`config.mk`:
```
export PLATFORM = asap7
export DESIGN_NAME = apb_program_loader
export DESIGN_NICKNAME = d
export VERILOG_FILES = /design/src/rtl/apb_program_loader.sv
export SDC_FILE = /design/constraint.sdc
export NUM_CORES = 1
export LEC_CHECK = 0
export BUFFER_PORTS_ARGS = -buffer_cell BUFx2_ASAP7_75t_R
export CAP_MARGIN = 20
export CORE_MARGIN = 1.5
export CORE_UTILIZATION = 57
export CORNER = TC
export CTS_CLUSTER_DIAMETER = 10
export DETAILED_ROUTE_END_ITERATION = 7
export GPL_ROUTABILITY_DRIVEN = 1
export PLACE_DENSITY = 0.87
export RECOVER_POWER = 100
export SLEW_MARGIN = 20
export SYNTH_ARGS = -nofsm -noshare
export SYNTH_HDL_FRONTEND = slang
export SYNTH_SLANG_ARGS = --single-unit
export TNS_END_PERCENT = 20
```
`constraint.sdc`:
```
# times in ps, capacitances in fF
create_clock -name clk -period 560 [get_ports clk]
set_clock_uncertainty 10 [all_clocks]
set_input_delay 56 -clock clk [delete_from_list [all_inputs] [get_ports clk]]
set_output_delay 56 -clock clk [all_outputs]
set_load 2 [all_outputs]
```
`src/rtl/apb_program_loader.sv`:
```
// rtl/apb_program_loader.sv - APB master that loads a program into the core, runs it and reads results back
module apb_program_loader #(
  parameter int DATA_LENGTH    = 32,
  parameter int ADDRESS_LENGTH = 32,
  parameter int LEN_W          = 12,
  parameter int RUN_TIMEOUT    = 65535
) (
  input  logic                      clk,
  input  logic                      rst,
  input  logic                      start,
  input  logic [ADDRESS_LENGTH-1:0] prog_base,
  input  logic [LEN_W-1:0]          prog_len,
  input  logic [ADDRESS_LENGTH-1:0] rd_base,
  input  logic [LEN_W-1:0]          rd_len,
  input  logic [DATA_LENGTH-1:0]    host_wdata,
  input  logic                      host_wvalid,
  output logic                      host_wready,
  output logic [DATA_LENGTH-1:0]    rd_data,
  output logic                      rd_valid,
  output logic [ADDRESS_LENGTH-1:0] addr_in,
  output logic [DATA_LENGTH-1:0]    data_in,
  output logic                      pselect,
  output logic                      pwrite,
  output logic                      pready,
  output logic                      instruction_load_start,
  output logic                      core_select,
  input  logic                      run_complete,
  input  logic [DATA_LENGTH-1:0]    data_out,
  output logic                      busy,
  output logic                      done,
  output logic                      timeout_err
);
  localparam int WD_W = (RUN_TIMEOUT < 2) ? 1 : $clog2(RUN_TIMEOUT + 1);
  localparam logic [WD_W-1:0]           WD_LAST   = WD_W'(RUN_TIMEOUT - 1);
  localparam logic [WD_W-1:0]           WD_ONE    = WD_W'(1);
  localparam logic [ADDRESS_LENGTH-1:0] WORD_STEP = ADDRESS_LENGTH'(4);
  localparam logic [LEN_W-1:0]          CNT_ONE   = LEN_W'(1);

  typedef enum logic [3:0] {
    IDLE, LD_WAIT, LD_SETUP, LD_ACCESS, RUN, RB_SETUP, RB_ACCESS, RB_CAPTURE, FINISH
  } state_t;

  state_t state, state_next;

  logic [LEN_W-1:0]          prog_len_q, rd_len_q, cnt;
  logic [ADDRESS_LENGTH-1:0] rd_base_q, addr_q;
  logic [WD_W-1:0]           wd;
  logic                      wd_expired;

  assign wd_expired = (wd == WD_LAST);

  always_ff @(posedge clk or negedge rst) begin
    if (!rst) state <= IDLE;
    else      state <= state_next;
  end

  always_comb begin
    state_next             = state;
    host_wready            = 1'b0;
    pselect                = 1'b0;
    pwrite                 = 1'b0;
    pready                 = 1'b0;
    instruction_load_start = 1'b0;
    core_select            = 1'b0;
    rd_valid               = 1'b0;
    busy                   = 1'b1;
    done                   = 1'b0;
    case (state)
      IDLE: begin
        busy = 1'b0;
        if (start) state_next = (prog_len != '0) ? LD_WAIT : RUN;
      end
      LD_WAIT: begin
        host_wready            = 1'b1;
        instruction_load_start = 1'b1;
        if (host_wvalid) state_next = LD_SETUP;
      end
      LD_SETUP: begin
        pselect                = 1'b1;
        pwrite                 = 1'b1;
        instruction_load_start = 1'b1;
        state_next             = LD_ACCESS;
      end
      LD_ACCESS: begin
        pselect                = 1'b1;
        pwrite                 = 1'b1;
        pready                 = 1'b1;
        instruction_load_start = 1'b1;
        state_next             = (cnt + CNT_ONE < prog_len_q) ? LD_WAIT : RUN;
      end
      RUN: begin
        core_select = 1'b1;
        // run_complete takes priority over a watchdog expiry in the same cycle
        if (run_complete)    state_next = (rd_len_q != '0) ? RB_SETUP : FINISH;
        else if (wd_expired) state_next = FINISH;
      end
      RB_SETUP: begin
        core_select = 1'b1;
        pselect     = 1'b1;
        state_next  = RB_ACCESS;
      end
      RB_ACCESS: begin
        core_select = 1'b1;
        pselect     = 1'b1;
        pready      = 1'b1;
        state_next  = RB_CAPTURE;
      end
      RB_CAPTURE: begin
        core_select = 1'b1;
        rd_valid    = 1'b1;
        state_next  = (cnt + CNT_ONE < rd_len_q) ? RB_SETUP : FINISH;
      end
      FINISH: begin
        done       = !timeout_err;
        state_next = IDLE;
      end
      default: state_next = IDLE;
    endcase
  end

  // addr_q always holds the address of the next transfer; addr_in is only updated on entry to a setup phase
  always_ff @(posedge clk or negedge rst) begin
    if (!rst) begin
      prog_len_q  <= '0;
      rd_len_q    <= '0;
      rd_base_q   <= '0;
      addr_q      <= '0;
      cnt         <= '0;
      wd          <= '0;
      addr_in     <= '0;
      data_in     <= '0;
      rd_data     <= '0;
      timeout_err <= 1'b0;
    end else begin
      wd <= (state == RUN) ? wd + WD_ONE : '0;
      case (state)
        IDLE: if (start) begin
          prog_len_q  <= prog_len;
          rd_len_q    <= rd_len;
          rd_base_q   <= rd_base;
          addr_q      <= prog_base;
          cnt         <= '0;
          timeout_err <= 1'b0;
        end
        LD_WAIT: if (host_wvalid) begin
          data_in <= host_wdata;
          addr_in <= addr_q;
          addr_q  <= addr_q + WORD_STEP;
        end
        LD_ACCESS: cnt <= cnt + CNT_ONE;
        RUN: begin
          if (run_complete) begin
            cnt <= '0;
            if (rd_len_q != '0) begin
              addr_in <= rd_base_q;
              addr_q  <= rd_base_q + WORD_STEP;
            end
          end else if (wd_expired) begin
            timeout_err <= 1'b1;
          end
        end
        RB_ACCESS: rd_data <= data_out;
        RB_CAPTURE: begin
          cnt <= cnt + CNT_ONE;
          if (state_next == RB_SETUP) begin
            addr_in <= addr_q;
            addr_q  <= addr_q + WORD_STEP;
          end
        end
        default: ;
      endcase
    end
  end
endmodule

```
# Yosys cells after proc, flatten, opt, wreduce, memory -nomap -nowiden
# Index checks and enable logic that the tools add are counted.
# word_totals
register_bits	217
output_inout_bits	106
wordCells	91
# classes
n_addsub	4
order_cmp	2
eq_ne	17
mux	37
n_reduce_logical	20
# ops
op	count
two-way mux 32 bit	9
case mux 32 bit (4 select lines)	1
case mux 32 bit (3 select lines)	1
adder 32 x 3 -> 32 bit (second input constant)	2
case mux 12 bit (3 select lines)	1
case mux 4 bit (8 select lines)	1
less-than comparator 12 bit	2
two-way mux 12 bit	2
two-way mux 4 bit	6
nonzero test 12 bit	2
== test 4 x 3 -> 1 bit (second input constant)	5
adder 16 x 1 -> 16 bit (second input constant)	1
== test 16 bit (second input constant)	1
two-way mux 16 bit	1
inequality test 2 bit (second input constant)	7
adder 12 x 1 -> 12 bit (second input constant)	1
two-way mux 1 bit	12
== test 4 x 2 -> 1 bit (second input constant)	2
OR reduction 4 bit	2
two-way mux 3 bit	2
AND reduction 6 bit	1
nonzero test 3 bit	2
OR reduction 2 bit	3
AND reduction 5 bit	1
11 further kinds	12

# Logic depth before layout (Yosys ltp)
# Gate-level depths: netlist of run 1.
# logic_depth
word_depth	7
ltp_mapped	14

# Least setup slack after synthesis of run 1
# OpenSTA, ideal clock, no wires.
# synth_path
kind	reg-to-reg
from	register cnt[2]
to	register addr_in[30]
setup_ps	18.9
arrival_time_ps	432.4
required_time_ps	531.1
path_slack_ps	98.7
path_stages_with_launch	14
synth_period_minus_slack_ps	461.3
path_cell_list	DFFASRHQNx1 -> BUFx6f -> OR4x1 -> OR4x1 -> BUFx6f -> AO21x1 -> AO32x1 -> OR3x1 -> AO21x2 -> AO21x1 -> BUFx3 -> BUFx4f -> NAND2x1 -> OA21x2
# synth_via
elab_chain_len	7
word_cells_on_any_way	9
cone_classes	add/sub: 1; order compare: 2; eq/ne: 2; mux: 3; reduce/logical: 1
# synth_lines
item	line	rtl
from (decl)	45	logic [LEN_W-1:0] prog_len_q, rd_len_q, cnt;
from (signal assigned)	150	LD_ACCESS: cnt <= cnt + CNT_ONE;
from (signal assigned)	164	cnt <= cnt + CNT_ONE;
adder 12 x 1 -> 12 bit (*)	89, 111	
less-than comparator 12 bit, on equally long branches	111, 89	
two-way mux 4 bit / two-way mux 3 bit (equally long branches)	111, 89	
case mux 4 bit (8 select lines) (*)	68	case (state)
== test 4 x 3 -> 1 bit (*)	165	if (state_next == RB_SETUP) begin
inequality test 2 bit (no line) (*)	-	
AND reduction 5 bit (no line) (*)	-	
to (signal assigned)	147	addr_in <= addr_q;
to (signal assigned)	155	addr_in <= rd_base_q;
to (signal assigned)	166	addr_in <= addr_q;
to (decl)	20	output logic [ADDRESS_LENGTH-1:0] addr_in,
# Mark *: on every way between the ends. The rest lies on a longest branch, timed or not.
# A chain may end at the register's enable or synchronous reset.

# Final worst setup path of run 1
# layout_path
from	register state[0]
to	register addr_q[30]
# layout_via
elab_chain_len	6
word_cells_on_any_way	22
cone_classes	eq/ne: 13; mux: 6; reduce/logical: 3
# layout_lines
item	line	rtl
from (decl)	43	state_t state, state_next;
from (signal assigned)	54	else state <= state_next;
two-way mux 4 bit	95	else if (wd_expired) state_next = FINISH;
two-way mux 4 bit	94	if (run_complete) state_next = (rd_len_q != '0) ? RB_SETUP : FINISH;
case mux 4 bit (8 select lines)	68	
== test 4 x 3 -> 1 bit	165	
inequality test 2 bit (no line)	-	
AND reduction 6 bit (no line)	-	
to (signal assigned)	148	addr_q <= addr_q + WORD_STEP;
to (signal assigned)	156	addr_q <= rd_base_q + WORD_STEP;
to (signal assigned)	167	addr_q <= addr_q + WORD_STEP;
to (decl)	46	logic [ADDRESS_LENGTH-1:0] rd_base_q, addr_q;
# Several ways; a longest one is shown, not always the timed one.

==> impl_results.md, run 1 <==
- Element type at the critical path start: register
- Setup Buffers After CTS: 0
- Failing checks: slew limit
- Wire per inst: 2.20 µm
- FP Rows: 64
- GR Layer Usage M4: 3.36%
- Mapped Area: 176 µm²
- Adder-Cell Fraction of Synth Area: 0%
- R2R depth: 11
- Count leader, synth: DFFASRHQNx1
- Max_slew headroom: -54.9%
- Via count: 15051
- Clock tree buffer depth: 3
- # setup viols final: 0
- Total length of routed wires: 4800 µm
- Critical Path End Type: register
- Total congestion overflow: 0
- Fmax: 1850 MHz
- H-Tree Depth: 1
- CTS tree: built
- PwrDens: 10500 nW/µm²
- CTS Hold Bufs: 314
- R2r setup slk: 20 ps
- CTS sink cnt: 217
- Area delta synth->final: 33.3%
- Max-slew violations: 99
- I/O Buffers: 262
- M2 usage: 27.5%
- Design Power: 2.46 mW
- Crit Reg-Reg Startpoint: state[0]
- Later-pin clock latency in the skew report: 99 ps
- DRC Markers: 0
- Routed vias/inst: 6.90
- Top cells by area, synth: DFFASRHQNx1 (47%), AO21x1 (9.6%), NOR2x1 (5.6%)
- Hold slack: 5.25 ps
- Synth warnings: 1
- VDD IR-drop max: 0.00420 V
- Largest net degree at the start of global routing: 99
- Pleak: 173 nW
- CP max FO: 19
- Layout net count: 2195
- Share of layout cells above drive strength 1: 45.5%
- HPWL after detailed placement: 3020 µm
- Simple-gate area share of the yosys netlist: 21.5%
- Largest family of logic cells by synthesized area: compound AO/OA/AOI/OAI gates
- DIE HEIGHT: 20.6 µm
- Post-synthesis sequential area ratio: 46.6%
- Busiest layer in global routing: M3
- Vias in the first global route: 14101
- Placed inst area: 205 µm²
- Final Cell Area: 235 µm²
- Fraction of registers with async set/reset: 100%
- Avg Cell Area, Syn: 0.142 µm²
- Worst slew pin tran: 496 ps
- CTS Root Buffer Type: BUFx4
- Die X: 20.6 µm
- Top Ports: 263
- R2R Path End: addr_q[30]
- Path category of the worst min-delay check: input port to register
- Outcome: complete, but fails checks
- Num CTS Buffers: 26
- Main synth FF type: DFFASRHQNx1
- Kind of critical path: register to register
- Initial core utilization: 58.2%
- Crit path time final: 540 ps
- Clk slew on worst S/H paths: 16 ps
- Max Cap Viol: 0
- Initial drt markers: 352
- Final ANT Viol Nets: 0
- Fin worst setup slack: 20.1 ps
- First-pass GRT wire length: 7350 µm
- Xor/xnor share of the synthesized area: 3.21%
- Top cells by count, synth: DFFASRHQNx1 (217), AO21x1 (194), INVx1 (127)
- First-pass DRT Iterations: 4
- Data arrival, critical path: 607 ps
- Final period util: 96.4%
- Pre-CTS setup slack: 41.6 ps
- Crit path to: addr_q[30]
- Top cell type's share of synthesized area: 46.6%
- GRT M3 Usage: 28.7%
- ANT cells: 0
- Final hold violations: 0
- GR Util All Layers: 13.1%
- RSZ-0062 raised after global routing: no
- Synth cell types: 42
- #FFs+latches synth: 217
- Compound-Gate Fraction of Synth Area: 21.7%
- Setup tns final: 0 ps
- Die area: 424 µm²
- Launch point of the worst path: state[0]
- Synth Instances: 1246
- GPL Wtd Cong: 0.580
- Placeable core region: 303 µm²
- Worst EP required: 627 ps
- Area leader, netlist: DFFASRHQNx1
-- metal layers --
layer | share of wire, % | routed length (µm)
M2 | 30 | 1420
M3 | 52 | 2510
M4 | 13 | 629
M5 | 5.0 | 238
M6 | 0 | 0
M7 | 0 | 0
-- area by class of cell --
class	count	area (µm²)
Fill cell	1262	68.2
Tie cell	217	9.49
Tap cell	128	3.73
Clock inverter	1	0.0729
Multi-Input combinational cell	824	82.0
Inverter	128	5.61
Clock buffer	41	6.09
Sequential cell	217	82.3
Timing Repair Buffer	624	45.9
-- cells by family (layout without fill, tap and decap cells) --
| kind of cell | after synthesis | after routing |
|---|---|---|
| simple gates | 423 | 423 |
| xor+xnor | 35 | 35 |
| other cells | 1 | 217 |
| compound gates | 366 | 366 |
| flops | 217 | 217 |
| buf+inv | 204 | 794 |
-- where the power goes --
part | total (mW) | switching [mW] | internal, mW
sequential | 0.836 | 0.160 | 0.676
combinational | 1.27 | 0.618 | 0.647
clock | 0.362 | 0.159 | 0.202
-- sequential cells by signal (all words and copies together), names as in the netlist --
| signal | cells |
|---|---|
| state | 4 |
| addr_in | 32 |
| rd_base_q | 32 |
| cnt | 12 |
| timeout_err | 1 |
| prog_len_q | 12 |
| data_in | 32 |
| addr_q | 32 |
| rd_data | 32 |
| wd | 16 |
| rd_len_q | 12 |
-- metrics by stage --
step	instances	util, %
floorplan	1462	-
global placement	1798	67.5
detailed placement	1798	67.5
CTS	2154	77.1
global route	2180	77.5
finish	2180	77.5
-- worst max-delay path, cell delays in order (launching register included) --
cell and delay, ps:
DFFASRHQNx1 70, BUFx2 39, AND2x2 50, AND4x1 36
AO221x1 39, OR4x1 65, AOI211x1 59, AND3x1 51
AND2x2 28, XOR2x1 21, AO21x1 21, OA21x2 21
-- layout by cell type (no fill, tap or decap), types with 3 or more instances in the layout --
master	count
AO221x1	5
AOI211x1	5
BUFx2	623
OA31x2	3
AND2x2	106
AND3x1	38
OA22x2	3
OA211x2	10
BUFx6f	4
AO31x2	8
OR3x1	24
AND4x1	13
OA21x2	70
BUFx4	3
XNOR2x2	18
XOR2x2	14
OR2x2	26
AOI21x1	28
TIEHIx1	217
BUFx8	27
INVx1	127
AND5x1	3
OAI21x1	20
OR5x1	9
NAND2x1	75
NOR2x1	113
OA222x2	3
AO32x1	12
OR4x1	12
AO21x1	193
BUFx3	6
DFFASRHQNx1	217
-- worst min-delay path by stage --
stage               depth (start not counted)    startpoint             to
finish                                      4   prog_len[4]  prog_len_q[4]
global route                                4   prog_len[4]  prog_len_q[4]
CTS                                         4  data_out[11]    rd_data[11]
detailed placement                          1    addr_q[16]     addr_q[16]
global placement                            1    addr_q[16]     addr_q[16]
floorplan                                   0           rst     addr_in[0]
Power figures use the tool's default switching activity.
==> run 2: changes to the inputs <==
Settings changed: RECOVER_POWER 100 to unset.
Clock period 560 ps to 520 ps, I/O delays scaled along.
==> run 2 against run 1 <==
  * Wire length rose by 0.44%
  * Critical endpoint is now pready
  * Cell count up 1.4%
  * Non-clock buffer count increased by 31
  * Critical path depth fell by 4
  * Die area unchanged
  * Critical path type is now register to output pin
  * Sequential cell count unchanged
  * The run now ends clean
==> impl_results.md, run 2 (synthesized netlist as in run 1, its figures left out) <==
- Final Cell Area: 239 µm² (+1.5%)
- Initial drt markers: 392 (+11%)
- ANT cells: 0 (unchanged)
- Wire per inst: 2.18 µm (-0.97%)
- Die area: 424 µm² (unchanged)
- Part of the power in registers: 33.0% (-0.9 points)
- Clk slew on worst S/H paths: 17 ps (about the same)
- Placed inst area: 205 µm² (+0.33%)
- Pleak: 179 nW (+3.4%)
- Fin worst setup slack: 14.2 ps (-5.97 ps)
- # setup viols final: 0 (unchanged)
- CTS tree: built
- Final ANT Viol Nets: 0 (unchanged)
- Setup Buffers After CTS: 0 (unchanged)
- HPWL after detailed placement: 3030 µm (+0.41%)
- Pre-CTS setup slack: 31.4 ps (-10.1 ps)
- Top Ports: 263 (unchanged)
- Routed vias/inst: 6.95 (+0.73%)
- GR Util All Layers: 13.2% (+0.12 points)
- Worst slew pin tran: 216 ps (-280 ps)
- Critical Path End Type: output pin
- Max-slew violations: 0 (-100%)
- Later-pin clock latency in the skew report: 100 ps (about the same)
- First-pass GRT wire length: 7420 µm (+0.86%)
- GPL Wtd Cong: 0.572 (-1.4%)
- Element type at the critical path start: register
- Setup tns final: 0 ps (unchanged)
- DIE HEIGHT: 20.6 µm (unchanged)
- WHS Path Cells: 5 (+1)
- Data arrival, critical path: 444 ps (-163 ps)
- Max Cap Viol: 0 (unchanged)
- VDD IR-drop max: 0.00429 V (+2.0%)
- Final period util: 97.3%
- Worst EP required: 458 ps (-169 ps)
- Most frequent cells in the layout: BUFx2 (628), DFFASRHQNx1 (217), TIEHIx1 (217)
- Max_slew headroom: 32.6% (+88 points)
- Finished Layout Cells: 2211 (+1.4%)
- Num CTS Buffers: 26 (unchanged)
- Logic gate share of total power: 51.8% (+0.4 points)
- Crit path time final: 506 ps
- Initial core utilization: 58.2% (unchanged)
- First-pass DRT Iterations: 4 (unchanged)
- CP max FO: 65 (+46)
- Clock tree buffer depth: 3 (unchanged)
- Internal power: 1.70 mW (+11%)
- FILL cells: 1213 (-3.9%)
- FP Rows: 64 (unchanged)
- Fmax: 1980 MHz
- Path category of the worst min-delay check: input port to register
- Switch Pwr: 1.03 mW (+9.6%)
- Commonest non-fill, non-tap cell in the layout: BUFx2
- Clk pwr share: 15.2% (+0.5 points)
- RSZ-0062 raised after global routing: no
- Total congestion overflow: 0 (unchanged)
- Kind of critical path: register to output pin
- Die X: 20.6 µm (unchanged)
- H-Tree Depth: 1 (unchanged)
- DP Cell Count: 1805 (+0.39%)
- Switch share: 37.7% (-0.34 points)
- Placeable core region: 303 µm² (unchanged)
- Area delta synth->final: 35.3%
- Vias in the first global route: 14382 (+2.0%)
- CTS sink cnt: 217 (unchanged)
- Outcome: complete, no violations
- I/O Buffers: 262 (unchanged)
- R2R depth: 10 (-1)
- Layout net count: 2226 (+1.4%)
- CTS Root Buffer Type: BUFx4
- Share of layout cells above drive strength 1: 46.4% (+0.91 points)
- Final hold violations: 0 (unchanged)
- PwrDens: 11400 nW/µm² (+9.0%)
- Total length of routed wires: 4820 µm (+0.44%)
- Via count: 15377 (+2.2%)
- Largest net degree at the start of global routing: 90 (-9.1%)
- DRC Markers: 0 (unchanged)
==> run 2: changes by cell type in the layout (fill, tap and decap cells not counted) <==
cell,change
BUFx2,+5
AO21x2,+1
BUFx10,+4
INVx3,+1
BUFx3,+16
INVx1,-1
BUFx8,+2
AO21x1,-1
BUFx6f,+3
INVx2,+1
==> run 2: path summary, 6_finish.rpt <==
| kind | start | end | slack [ps] |
|---|---|---|---|
| setup / recovery | state[2] | pready | 14 |
| hold / removal | prog_base[18] | addr_q[18] | 2 |
| setup reg to reg | cnt[6] | addr_q[22] | 21 |
| hold reg to reg | addr_q[16] | addr_q[16] | 49 |
| max in group asynchronous | rst | rd_data[15] | 409 |
| min in group asynchronous | rst | addr_in[25] | 8 |
==> run 2: what timing repair did <==
item / CTS / global route
hold buffers: 356 / 8
setup endpoints to repair: 1 / 0
hold endpoints to repair: 228 / 8
==> run 2: cell type report <==
| class | count | area, µm² | share of cell area [%] |
|---|---|---|---|
| multi-input cells | 824 | 82.0 | 34.4 |
| well taps | 128 | 3.73 | 1.56 |
| tie cells | 217 | 9.49 | 3.98 |
| repair buffers | 655 | 48.8 | 20.5 |
| flip-flops and latches | 217 | 82.3 | 34.5 |
| clock buffers | 40 | 6.52 | 2.73 |
| clock inverters | 2 | 0.146 | 0.0611 |
| inverters | 128 | 5.63 | 2.36 |
==> run 2: worst max-delay path: stages, from the launching register on <==
cell and delay (ps):
DFFASRHQNx1 93, INVx2 49, BUFx3 39, AND2x2 26
AND3x1 28, BUFx6f 38, OR2x2 38, BUFx2 23
==> run 2: power groups by stage <==
stage	Clock, mW	Sequential [mW]	Combinational, mW
4_1_cts	0.414	0.890	1.38
2_1_floorplan	0	0.865	1.06
3_5_place_dp	0	0.898	1.25
3_3_place_gp	0	0.896	1.23
6_report	0.414	0.898	1.41
5_1_grt	0.432	0.907	1.47
==> run 2: per-layer routing <==
| metal | GRT usage (%) | vias to the layer above | wire length, µm |
|---|---|---|---|
| M6 | 0 | 0 | 0 |
| M2 | 28.2 | 8142 | 1430 |
| M7 | 0 | - | 0 |
| M4 | 2.84 | 236 | 633 |
| M3 | 29.1 | 1430 | 2520 |
| M1 | - | 5569 | - |
| M5 | 3.92 | 0 | 238 |
==> run 2: metrics by stage <==
| step | total power [mW] | hold WS (ps) | util, % |
|---|---|---|---|
| 2_1_floorplan | 1.92 | 20.8 | - |
| 3_3_place_gp | 2.12 | 48.1 | 67.7 |
| 3_5_place_dp | 2.15 | 49.9 | 67.7 |
| 4_1_cts | 2.68 | 0.0178 | 78.5 |
| 5_1_grt | 2.80 | -0.0457 | 78.7 |
| 6_report | 2.72 | 2.32 | 78.7 |
